===== config.mk =====
export PLATFORM = asap7
export DESIGN_NAME = ret_addr_stack
export DESIGN_NICKNAME = d
export VERILOG_FILES = /design/src/rtl/ret_addr_stack_pkg.sv /design/src/rtl/ret_addr_stack_ram.sv /design/src/rtl/ret_addr_stack.sv
export SDC_FILE = /design/constraint.sdc
export NUM_CORES = 1
export LEC_CHECK = 0
export BUFFER_PORTS_ARGS = -buffer_cell BUFx3_ASAP7_75t_R
export CAP_MARGIN = 20
export CELL_PAD_IN_SITES_DETAIL_PLACEMENT = 1
export CELL_PAD_IN_SITES_GLOBAL_PLACEMENT = 1
export CORE_MARGIN = 0.5
export CORE_UTILIZATION = 40
export CORNER = TC
export DETAILED_ROUTE_END_ITERATION = 8
export PLACE_DENSITY_LB_ADDON = 0.08
export SYNTH_ARGS = -nofsm -noshare
export SYNTH_HDL_FRONTEND = slang
export SYNTH_HIERARCHICAL = 1
export SYNTH_MINIMUM_KEEP_SIZE = 0
export SYNTH_SLANG_ARGS = --single-unit

===== constraint.sdc =====
# times in ps, capacitances in fF
create_clock -name clk -period 520 [get_ports clk]
set_input_delay 130 -clock clk [delete_from_list [all_inputs] [get_ports clk]]
set_output_delay 130 -clock clk [all_outputs]
set_load 0.5 [all_outputs]

===== src/rtl/ret_addr_stack_pkg.sv =====
// Shared return-stack types: default sizing, checkpoint layout and jump-decoder constants.
// Consumers tag branches with ras_ckpt_t when built at the default depth.
package ret_addr_stack_pkg;

  localparam int RAS_DEPTH_DEF    = 16;
  localparam int RAS_IP_WIDTH_DEF = 64;
  localparam int RAS_PTR_W_DEF    = $clog2(RAS_DEPTH_DEF);

  // Snapshot layout {count-nonzero, top index}.
  typedef struct packed {
    logic                     nz;
    logic [RAS_PTR_W_DEF-1:0] idx;
  } ras_ckpt_t;

  // Jump-decoder opcodes that produce push/pop strobes.
  localparam logic [7:0] OP_CALL_REL32  = 8'hE8;
  localparam logic [7:0] OP_RET_NEAR    = 8'hC3;
  localparam logic [7:0] OP_RET_IMM16   = 8'hC2;
  localparam logic [7:0] OP_GRP5        = 8'hFF;
  localparam logic [2:0] MODRM_CALL_IND = 3'd2;

  typedef enum logic [1:0] {
    JMP_NONE = 2'd0,
    JMP_CALL = 2'd1,
    JMP_RET  = 2'd2,
    JMP_TAIL = 2'd3
  } jmp_kind_e;

  function automatic jmp_kind_e ras_jmp_kind(input logic push, input logic pop);
    jmp_kind_e k;
    k = JMP_NONE;
    if (push && pop) k = JMP_TAIL;
    else if (push)   k = JMP_CALL;
    else if (pop)    k = JMP_RET;
    return k;
  endfunction

endpackage


===== src/rtl/ret_addr_stack_ram.sv =====
// Return-address storage: one write port, one asynchronous read port, no reset.
// Write lands on the rising edge; read data follows raddr_i combinationally.
module ras_ram #(
  parameter int DEPTH = 16,
  parameter int WIDTH = 64
) (
  input  logic                     clk,
  input  logic                     we_i,
  input  logic [$clog2(DEPTH)-1:0] waddr_i,
  input  logic [WIDTH-1:0]         wdata_i,
  input  logic [$clog2(DEPTH)-1:0] raddr_i,
  output logic [WIDTH-1:0]         rdata_o
);

  logic [WIDTH-1:0] mem_q [DEPTH];

  always_ff @(posedge clk) begin
    if (we_i) mem_q[waddr_i] <= wdata_i;
  end

  assign rdata_o = mem_q[raddr_i];

endmodule


===== src/rtl/ret_addr_stack.sv =====
// Circular return-address stack; push/pop visible on predAddr one cycle later, never stalls.
// RAS_REPAIR_EN enables checkpoint output and mispredict restore (otherwise restore is ignored).
module ret_addr_stack
  import ret_addr_stack_pkg::*;
#(
  parameter int DEPTH    = RAS_DEPTH_DEF,
  parameter int IP_WIDTH = RAS_IP_WIDTH_DEF
) (
  input  logic                     clk,
  input  logic                     rst,
  input  logic                     pushCallStack,
  input  logic                     popCallStack,
  input  logic [IP_WIDTH-1:0]      retAddr,
  output logic [IP_WIDTH-1:0]      predAddr,
  output logic                     predValid,
  output logic [$clog2(DEPTH):0]   ckptPtr,
  input  logic                     restore,
  input  logic [$clog2(DEPTH):0]   restorePtr,
  output logic                     underflow
);

  localparam int PW = $clog2(DEPTH);
  localparam int CW = PW + 1;
  localparam logic [CW-1:0] CNT_FULL = CW'(DEPTH);

  logic [PW-1:0] tp_q, tp_d;
  logic [CW-1:0] cnt_q, cnt_d;
  logic          underflow_q, underflow_d;
  logic          wr_en;
  logic [PW-1:0] wr_idx;
  logic          empty;
  jmp_kind_e     kind;

  assign empty = (cnt_q == '0);

  always_comb begin
    tp_d        = tp_q;
    cnt_d       = cnt_q;
    underflow_d = 1'b0;
    wr_en       = 1'b0;
    wr_idx      = tp_q;
    kind        = ras_jmp_kind(pushCallStack, popCallStack);
    // A tail call on an empty stack has nothing to replace, so it becomes a plain call.
    if (kind == JMP_TAIL && empty) kind = JMP_CALL;

    case (kind)
      JMP_CALL: begin
        tp_d   = tp_q + PW'(1);
        wr_en  = 1'b1;
        wr_idx = tp_q + PW'(1);
        if (cnt_q != CNT_FULL) cnt_d = cnt_q + CW'(1);
      end
      JMP_RET: begin
        if (empty) begin
          underflow_d = 1'b1;
        end else begin
          tp_d  = tp_q - PW'(1);
          cnt_d = cnt_q - CW'(1);
        end
      end
      JMP_TAIL: begin
        wr_en  = 1'b1;
        wr_idx = tp_q;
      end
      default: ;
    endcase

`ifdef RAS_REPAIR_EN
    if (restore) begin
      wr_en       = 1'b0;
      underflow_d = 1'b0;
      tp_d        = restorePtr[PW-1:0];
      cnt_d       = restorePtr[PW] ? CW'(1) : '0;
    end
`endif
  end

  always_ff @(posedge clk or posedge rst) begin
    if (rst) begin
      tp_q        <= '0;
      cnt_q       <= '0;
      underflow_q <= 1'b0;
    end else begin
      tp_q        <= tp_d;
      cnt_q       <= cnt_d;
      underflow_q <= underflow_d;
    end
  end

  ras_ram #(
    .DEPTH (DEPTH),
    .WIDTH (IP_WIDTH)
  ) u_ram (
    .clk     (clk),
    .we_i    (wr_en),
    .waddr_i (wr_idx),
    .wdata_i (retAddr),
    .raddr_i (tp_q),
    .rdata_o (predAddr)
  );

  assign predValid = !empty;
  assign underflow = underflow_q;

`ifdef RAS_REPAIR_EN
  typedef struct packed {
    logic          nz;
    logic [PW-1:0] idx;
  } ckpt_t;

  ckpt_t ckpt;
  assign ckpt    = '{nz: !empty, idx: tp_q};
  assign ckptPtr = ckpt;
`else
  logic unused_restore;
  assign unused_restore = ^{restore, restorePtr};
  assign ckptPtr        = '0;
`endif

endmodule


# --- Word-level counts from Yosys, hierarchy flattened ---
# Memories as Yosys holds them, arrays and structs flattened.
# Cells that the tools add are included.
# W data, S select, Z words.
word_totals:
  register_bits: 10
  ramBits: 1024
  in_bits: 74
  word_cells: 38
  memories: 1
classes:
  add_sub_neg: 4
  eq_ne: 7
  n_mux: 15
  n_reduce_logical: 8
memory_table:
  columns: ["memory", "depth", "width", "read_ports", "rd_ports_with_merged_regs", "write_ports", "line", "source"]
  rows:
  - ["u_ram.mem_q", 16, 64, 1, 0, 1, "ret_addr_stack_ram.sv:15", "logic [WIDTH-1:0] mem_q [DEPTH];"]
ops:
  columns: ["cell", "n"]
  rows:
  - ["$mux W5", 2]
  - ["$pmux W5 S2", 1]
  - ["$mux W2", 4]
  - ["$mux W4", 2]
  - ["$pmux W4 S2", 1]
  - ["$eq A2 B2 Y1 const B", 3]
  - ["$add A5 B1 Y5 const B", 1]
  - ["$logic_not A5 Y1", 1]
  - ["$mux W1", 5]
  - ["$ne A5 B5 Y1 const B", 1]
  - ["$sub A5 B1 Y5 const B", 1]
  - ["$add A4 B1 Y4 const B", 1]
  - ["$ne A2 B2 Y1 const B", 2]
  - ["$sub A4 B1 Y4 const B", 1]
  - ["$reduce_and A3 Y1", 1]
  - ["$eq A2 B1 Y1 const B", 1]
  - ["$logic_and A1 B1 Y1", 2]
  - ["$reduce_and A2 Y1", 1]
  - ["$reduce_bool A2 Y1", 1]
  - ["$reduce_or A2 Y1", 1]
  - ["$logic_not A1 Y1", 1]

# --- Longest topological paths before layout ---
# Gate-level depths: netlist (run 1).
logic_depth:
  depth_word: 11
  ltp_mapped: 12

# --- Modules after synthesis ---
# Netlist (run 1), hierarchy kept.
modules_own_cells:
  columns: ["module", "n_inst", "cells_each", "area_each_um2", "seq_area_each_um2"]
  rows:
  - ["ras_ram", 1, 5316, 678.714, 298.598]
  - ["ret_addr_stack", 1, 93, 11.781, 3.791]

# --- Least setup slack after synthesis (run 1) ---
# Ideal clock, no wire load.
synth_path:
  kind: "input-to-reg"
  start: "in pushCallStack"
  end: "mem u_ram.mem_q[13][10]"
  setup_time_ps: 18.0
  t_arrival_ps: 422.8
  required_time_ps: 502.0
  slack_ps: 79.2
  cell_stages: 11
  path_buffers: 4
  path_cell_list: "BUFx3 -> OAI21x1 -> OR3x1 -> XNOR2x2 -> BUFx3 -> INVx2 -> OR4x1 -> BUFx2 -> BUFx3 -> NAND2x1 -> OA21x2"
synth_lines:
  columns: ["item", "line", "source"]
  rows:
  - ["start, declared", "ret_addr_stack.sv:11", "input logic pushCallStack,"]
  - ["$mux W2 or $logic_and A1 B1 Y1 (tied branches)", "ret_addr_stack_pkg.sv:33, ret_addr_stack_pkg.sv:32", null]
  - ["$mux W2 *", "ret_addr_stack_pkg.sv:32", "if (push && pop) k = JMP_TAIL;"]
  - ["$eq A2 B2 Y1", "ret_addr_stack.sv:44", "if (kind == JMP_TAIL && empty) kind = JMP_CALL;"]
  - ["$logic_and A1 B1 Y1", "ret_addr_stack.sv:44", null]
  - ["$mux W2 *", "ret_addr_stack.sv:44", null]
  - ["$eq A2 B1 Y1 *", "ret_addr_stack.sv:46", "case (kind)"]
  - ["$mux W4 *", "ret_addr_stack.sv:46", null]
  - ["via wr_idx[2]", "ret_addr_stack.sv:30", "logic [PW-1:0] wr_idx;"]
  - ["end, declared", "ret_addr_stack_ram.sv:15", null]
# Mark *: on every way through the listed nets, which the timed path passes. The rest lies on a longest branch.

# --- Worst setup path in the final report (run 1) ---
layout_path:
  start: "reg tp_q[1]"
  end: "out predAddr[44]"
layout_via:
  elab_chain_cells: 1
layout_lines:
  columns: ["item", "line", "source"]
  rows:
  - ["start, declared", "ret_addr_stack.sv:26", "logic [PW-1:0] tp_q, tp_d;"]
  - ["start signal, assigned", "ret_addr_stack.sv:84", "tp_q <= tp_d;"]
  - ["$mem_v2 Z16 W64", null, null]
  - ["end, declared", "ret_addr_stack.sv:14", "output logic [IP_WIDTH-1:0] predAddr,"]
# No other way between the ends.

==> results of run 1 <==
==> report_power, final <==
part,switching [mW],leakage (nW),total [mW],internal (mW)
clock,0.852,36.6,1.78,0.932
combinational,3.11,364,7.40,4.29
sequential,0.955,237,5.64,4.69
==> timing repair <==
action,in CTS,in global routing
gates resized for setup,173,154
gates cloned,35,35
setup buffers,30,32
pin swaps,12,82
hold buffers,0,0
setup endpoints to repair,64,64
==> layout make-up <==
| type | instances | area [µm²] |
|---|---|---|
| tie cells | 15 | 0.656 |
| repair buffers | 443 | 66.4 |
| fillers | 10300 | 961 |
| multi-input cells | 3343 | 324 |
| flip-flops and latches | 1034 | 302 |
| repair inverters | 1 | 0.0875 |
| well taps | 383 | 11.2 |
| inverters | 535 | 23.6 |
| clock inverters | 9 | 0.802 |
| clock buffers | 96 | 23.4 |
==> layout by cell type (no fill, tap or decap), types with 114 or more instances in the layout <==
master,count
OA33x2,128
NOR2x1,902
BUFx6f,114
OA211x2,513
BUFx3,201
AO21x1,902
OA21x2,130
INVx1,528
DFFHQNx1,1024
NAND2x1,628
==> layer usage <==
metal | share of wire | routed length (µm) | global-route usage | vias to the layer above
M1 | - | - | - | 17900
M2 | 0.46 | 8100 | 0.280 | 26200
M3 | 0.47 | 8340 | 0.225 | 1538
M4 | 0.053 | 944 | 0.0176 | 199
M5 | 0.018 | 310 | 0.0149 | 0
M6 | 0 | 0 | 0 | 0
M7 | 0 | 0 | 0 | -
==> worst max-delay path, cell delays in order, from the launching register on <==
cell and delay (ps):
DFFASRHQNx1 73, INVx4 17, BUFx6f 22, BUFx12f 22, BUFx16f 35, NAND2x1 10
OA211x2 39, OA33x2 42, AND2x4 22, BUFx3 16
==> sequential cells by signal (all words and copies together), names as in the netlist <==
register	cells
tp_q	4
underflow	1
cnt_q	5
u_ram/mem_q	1024
==> per-stage QoR <==
stage	power (mW)	util	hold slack [ps]	setup slack (ps)	cells
floorplan	11.3	-	59.5	79.2	5422
global placement	12.2	0.407	61.5	30.8	5626
detailed placement	12.3	0.407	62.4	29.1	5626
CTS	14.5	0.430	25.5	-52.8	5796
global route	15.3	0.439	27.7	-64.5	5859
finish	14.8	0.439	37.1	-49.7	5859
==> cell families after synthesis <==
family,Yosys count,share of synthesized area
flops,1034,0.438
buf+inv,1030,0.0952
other cells,2,0.000127
simple gates,1651,0.215
compound gates,1679,0.248
fa+ha+maj,1,0.000296
xor+xnor,12,0.00283
==> final timing paths <==
path / startpoint / to / slack, ps / cells after the start
min in group clk: popCallStack / underflow / 49 / 2
setup / recovery: tp_q[1] / predAddr[44] / -50 / 9
hold reg to reg: u_ram/mem_q[1][63] / u_ram/mem_q[1][63] / 65 / 2
hold / removal: rst / underflow / 37 / 2
max in group asynchronous: rst / tp_q[3] / 448 / 2
setup reg to reg: cnt_q[4] / u_ram/mem_q[7][32] / 23 / 9
==> metrics.md, run 1 <==
| Metric | Value |
|---|---|
| Status | `complete, but fails checks` |
| Failing checks | `negative setup slack` |
| Crit Path Max Fanout | `15` |
| HPWL Detailed | `9.54 mm` |
| # nets final | `5507` |
| RSZ-0062 raised after global routing | `yes` |
| Slew HR | `0.358` |
| Antenna Cells | `0` |
| Synth top area cells | `DFFHQNx1 (43%), AO21x1 (11%), NOR2x1 (11%)` |
| Wirelength per Cell | `3.02 µm` |
| Kind of critical path | `flop to output port` |
| Syn Area/Cell | `0.128 µm²` |
| Synth Flop Type | `DFFHQNx1` |
| Design Area, Final | `752 µm²` |
| Vias per inst | `7.83` |
| Worst-Margin Slew | `206 ps` |
| Setup violations, final | `64` |
| Cell row count | `153` |
| Yosys top cell area share | `0.432` |
| Final hold violation count | `0` |
| Unique masters post-synth | `35` |
| Share of cells above drive strength 1 | `0.260` |
| Pre-Repair DR Iteration Count | `6` |
| Setup TNS | `-2452 ps` |
| CTS Buf Count | `59` |
| #FFs+latches synth | `1034` |
| Largest net degree at the start of global routing | `149` |
| Worst VDD drop | `5.37 mV` |
| Final worst slack | `-49.7 ps` |
| H-tree levels | `2` |
| CTS tree | `done` |
| Worst skew pair latency | `113 ps` |
| Vias | `45900` |
| Worst endpoint required time | `390 ps` |
| Seq/Total Area, Yosys | `0.438` |
| Commonest cells in the netlist | `DFFHQNx1 (1024), AO21x1 (902), NOR2x1 (902)` |
| Setup crit end kind | `output port` |
| Min-Delay Path Class | `input pin to async pin` |
| Cells after Synth | `5409` |
| Post-Route WL | `17.7 mm` |
| Crit share post-route | `1.10` |
| GRT Total Usage | `0.111` |
| Max clock buf depth | `3` |
| Die W | `42.5 µm` |
| Most frequent cell after synthesis | `DFFHQNx1` |
| WP data arrival | `440 ps` |
| First-pass GRT wire length | `24.9 mm` |
| Vias in the first global route | `41400` |
| Chip height | `42.5 µm` |
| Synth warnings | `33` |
| FMAX | `1760 MHz` |
| Power density of the placed cells | `19700 mW/mm²` |
| Port bufs | `133` |
| Initial Util | `0.403` |
| Global route overflow | `0` |
| Leak Pwr | `637 nW` |
| Detail Route Antenna Nets | `0` |
| Gpl congestion | `0.536` |
| Post-Syn Area | `690 µm²` |
| I/O pins | `145` |
| Placement Cell Area | `697 µm²` |
| Core area | `0.00171 mm²` |
| Async S/R FF share, synth | `0.00967` |
| CTS clk-pin slew, worst paths | `17 ps` |
| Synthesis-to-finish area growth | `8.92%` |
| Worst setup SP type | `flop` |
| Synth area leader | `DFFHQNx1` |
| Max Cap Violations | `0` |
| Drt first-iter violations | `1241` |
| Full die area | `0.00181 mm²` |
| Root buffer cell | `BUFx8` |
| Pins Over Slew Limit | `0` |
| Min Tclk post-route | `570 ps` |
| Num Clock Sinks | `1034` |
| Clock skew | `13.2 ps` |
| # DRC | `0` |
Power figures use the tool's default switching activity.
==> inputs of run 2 (changes only) <==
--- a/config.mk
+++ b/config.mk
@@ -10,10 +10,11 @@
 export CELL_PAD_IN_SITES_DETAIL_PLACEMENT = 1
 export CELL_PAD_IN_SITES_GLOBAL_PLACEMENT = 1
 export CORE_MARGIN = 0.5
-export CORE_UTILIZATION = 40
+export CORE_UTILIZATION = 45
 export CORNER = TC
 export DETAILED_ROUTE_END_ITERATION = 8
 export PLACE_DENSITY_LB_ADDON = 0.08
+export SLEW_MARGIN = 20
 export SYNTH_ARGS = -nofsm -noshare
 export SYNTH_HDL_FRONTEND = slang
 export SYNTH_HIERARCHICAL = 1
==> metrics.md, run 2 (synthesis results as in run 1) <==
| Metric | Value |
|---|---|
| Initial Util | `0.454 (was 0.403)` |
| Worst R2R Path Depth | `12 (was 9)` |
| Pre-CTS setup slack | `22.8 ps (was 29.1 ps)` |
| Setup violations, final | `64 (unchanged)` |
| Share of cells above drive strength 1 | `0.259 (was 0.260)` |
| Core area | `0.00152 mm² (was 0.00171 mm²)` |
| Cell row count | `144 (was 153)` |
| Final hold violation count | `0 (unchanged)` |
| Worst skew pair latency | `113 ps (about the same)` |
| I/O pins | `145 (unchanged)` |
| Leak Pwr | `629 nW (was 637 nW)` |
| Largest net degree at the start of global routing | `61 (was 149)` |
| Worst setup SP type | `flop (unchanged)` |
| Detail Route Antenna Nets | `0 (unchanged)` |
| Gpl congestion | `0.536 (about the same)` |
| Wirelength per Cell | `2.85 µm (was 3.02 µm)` |
| Clock skew | `14.1 ps (was 13.2 ps)` |
| WP data arrival | `438 ps (was 440 ps)` |
| Most frequent cells in the layout | `DFFHQNx1 (1024), AO21x1 (902), NOR2x1 (902) (unchanged)` |
| Most common cell after layout, fill and taps aside | `DFFHQNx1 (unchanged)` |
| Full die area | `0.00161 mm² (was 0.00181 mm²)` |
| Drt first-iter violations | `1135 (was 1241)` |
| FMAX | `1760 MHz (about the same)` |
| GRT Total Usage | `0.117 (was 0.111)` |
| Crit Path Max Fanout | `15 (unchanged)` |
| Pins Over Slew Limit | `0 (unchanged)` |
| Finished Layout Cells | `5841 (was 5859)` |
| Synthesis-to-finish area growth | `8.18% (was 8.92%)` |
| Die W | `40.2 µm (was 42.5 µm)` |
| Vias | `45600 (was 45900)` |
| CTS Buf Count | `58 (was 59)` |
| HPWL Detailed | `9.44 mm (was 9.54 mm)` |
| Worst-Margin Slew | `188 ps (was 206 ps)` |
| Root buffer cell | `BUFx8 (unchanged)` |
| Vias in the first global route | `41700 (was 41400)` |
| Fill cells | `9675 (was 10300)` |
| First-pass GRT wire length | `23.9 mm (was 24.9 mm)` |
| Final worst slack | `-48.0 ps (was -49.7 ps)` |
| H-tree levels | `2 (unchanged)` |
| Setup crit end kind | `output port (unchanged)` |
| CTS tree | `done (unchanged)` |
| Min-Delay Path Class | `input pin to async pin (unchanged)` |
| Max clock buf depth | `3 (unchanged)` |
| Placed Instances | `5627 (was 5626)` |
| Worst VDD drop | `5.28 mV (was 5.37 mV)` |
| Max reg flops | `1024 (unchanged)` |
| Post-Route WL | `16.6 mm (was 17.7 mm)` |
| # DRC | `0 (unchanged)` |
| Kind of critical path | `flop to output port (unchanged)` |
| Chip height | `40.2 µm (was 42.5 µm)` |
| # nets final | `5508 (was 5507)` |
| Max Cap Violations | `0 (unchanged)` |
| Worst endpoint required time | `390 ps (about the same)` |
| Min Tclk post-route | `568 ps (was 570 ps)` |
| Port bufs | `133 (unchanged)` |
| Num Clock Sinks | `1034 (unchanged)` |
| RSZ-0062 raised after global routing | `yes (unchanged)` |
| Register name with the most flops | `u_ram/mem_q (unchanged)` |
| Top flop regs | `u_ram/mem_q x1024, cnt_q x5, tp_q x4 (unchanged)` |
| Crit share post-route | `1.09 (was 1.10)` |
| Failing checks | `negative setup slack (unchanged)` |
| CTS clk-pin slew, worst paths | `17 ps (about the same)` |
| Status | `complete, but fails checks (unchanged)` |
| Vias per inst | `7.81 (was 7.83)` |
| Global route overflow | `0 (unchanged)` |
| FF/Latch Area | `302 µm² (unchanged)` |
| Pre-Repair DR Iteration Count | `6 (unchanged)` |
| Power density of the placed cells | `19600 mW/mm² (was 19700 mW/mm²)` |
| Total power | `14.7 mW (was 14.8 mW)` |
| Slew HR | `0.411 (was 0.358)` |
| Antenna Cells | `0 (unchanged)` |
| Footprint of the multi-input gates | `323 µm² (was 324 µm²)` |
## run 2: routing by layer
metal	vias up	wire length (µm)	GRT usage
M4	182	866	0.0165
M6	0	0	0
M2	26100	7590	0.301
M3	1484	7830	0.234
M1	17900	-	-
M5	0	337	0.0176
M7	-	0	0
## run 2: report_power, final
part	switching, mW	total (mW)	internal, mW
clock	0.858	1.84	0.985
sequential	0.951	5.64	4.68
combinational	3.03	7.18	4.15
total	4.84	14.7	9.82
## run 2: layout make-up
| cell class | instances | area share |
|---|---|---|
| Timing Repair Buffer | 444 | 0.0816 |
| Clock inverter | 14 | 0.00185 |
| Tap cell | 361 | 0.0141 |
| Clock buffer | 93 | 0.0325 |
| Tie cell | 15 | 0.000878 |
| Inverter | 535 | 0.0317 |
| Sequential cell | 1034 | 0.405 |
| Timing Repair inverter | 2 | 0.000273 |
| Multi-Input combinational cell | 3343 | 0.432 |
## run 2: worst max-delay path, cell delays in order, from the launching register on
cell	delay [ps]
DFFASRHQNx1	62
BUFx3	29
INVx6	15
BUFx12f	27
BUFx6f	36
NAND2x1	10
OA211x2	37
OA33x2	45
AND2x4	22
BUFx3	16
## run 2: path summary, 6_finish.rpt
path	endpoint	slack, ps	start
min reg2reg	u_ram/mem_q[1][62]	66	u_ram/mem_q[1][62]
min	underflow	35	rst
max	predAddr[36]	-48	tp_q[1]
min in group clk	underflow	40	popCallStack
max in group asynchronous	tp_q[0]	455	rst
max reg2reg	u_ram/mem_q[6][58]	16	tp_q[0]
## run 2: timing repair
item                                    CTS  global route
endpoints found under the setup margin   64            64
pin swaps                                38            43
gates resized for setup                 144           106
gates cloned                             26            32
setup buffers                            19            36
hold buffers                              0             0
## run 2: per-stage QoR
stage / util / hold slack (ps) / TNS (ps) / instance area [µm²]
4_1_cts: 0.483 / 19.8 / -2530 / 734
2_1_floorplan: - / 59.5 / 0 / 691
3_5_place_dp: 0.459 / 62.3 / 0 / 698
3_3_place_gp: 0.459 / 61.3 / 0 / 698
5_1_grt: 0.491 / 26.3 / -3601 / 747
6_report: 0.491 / 34.5 / -2370 / 747
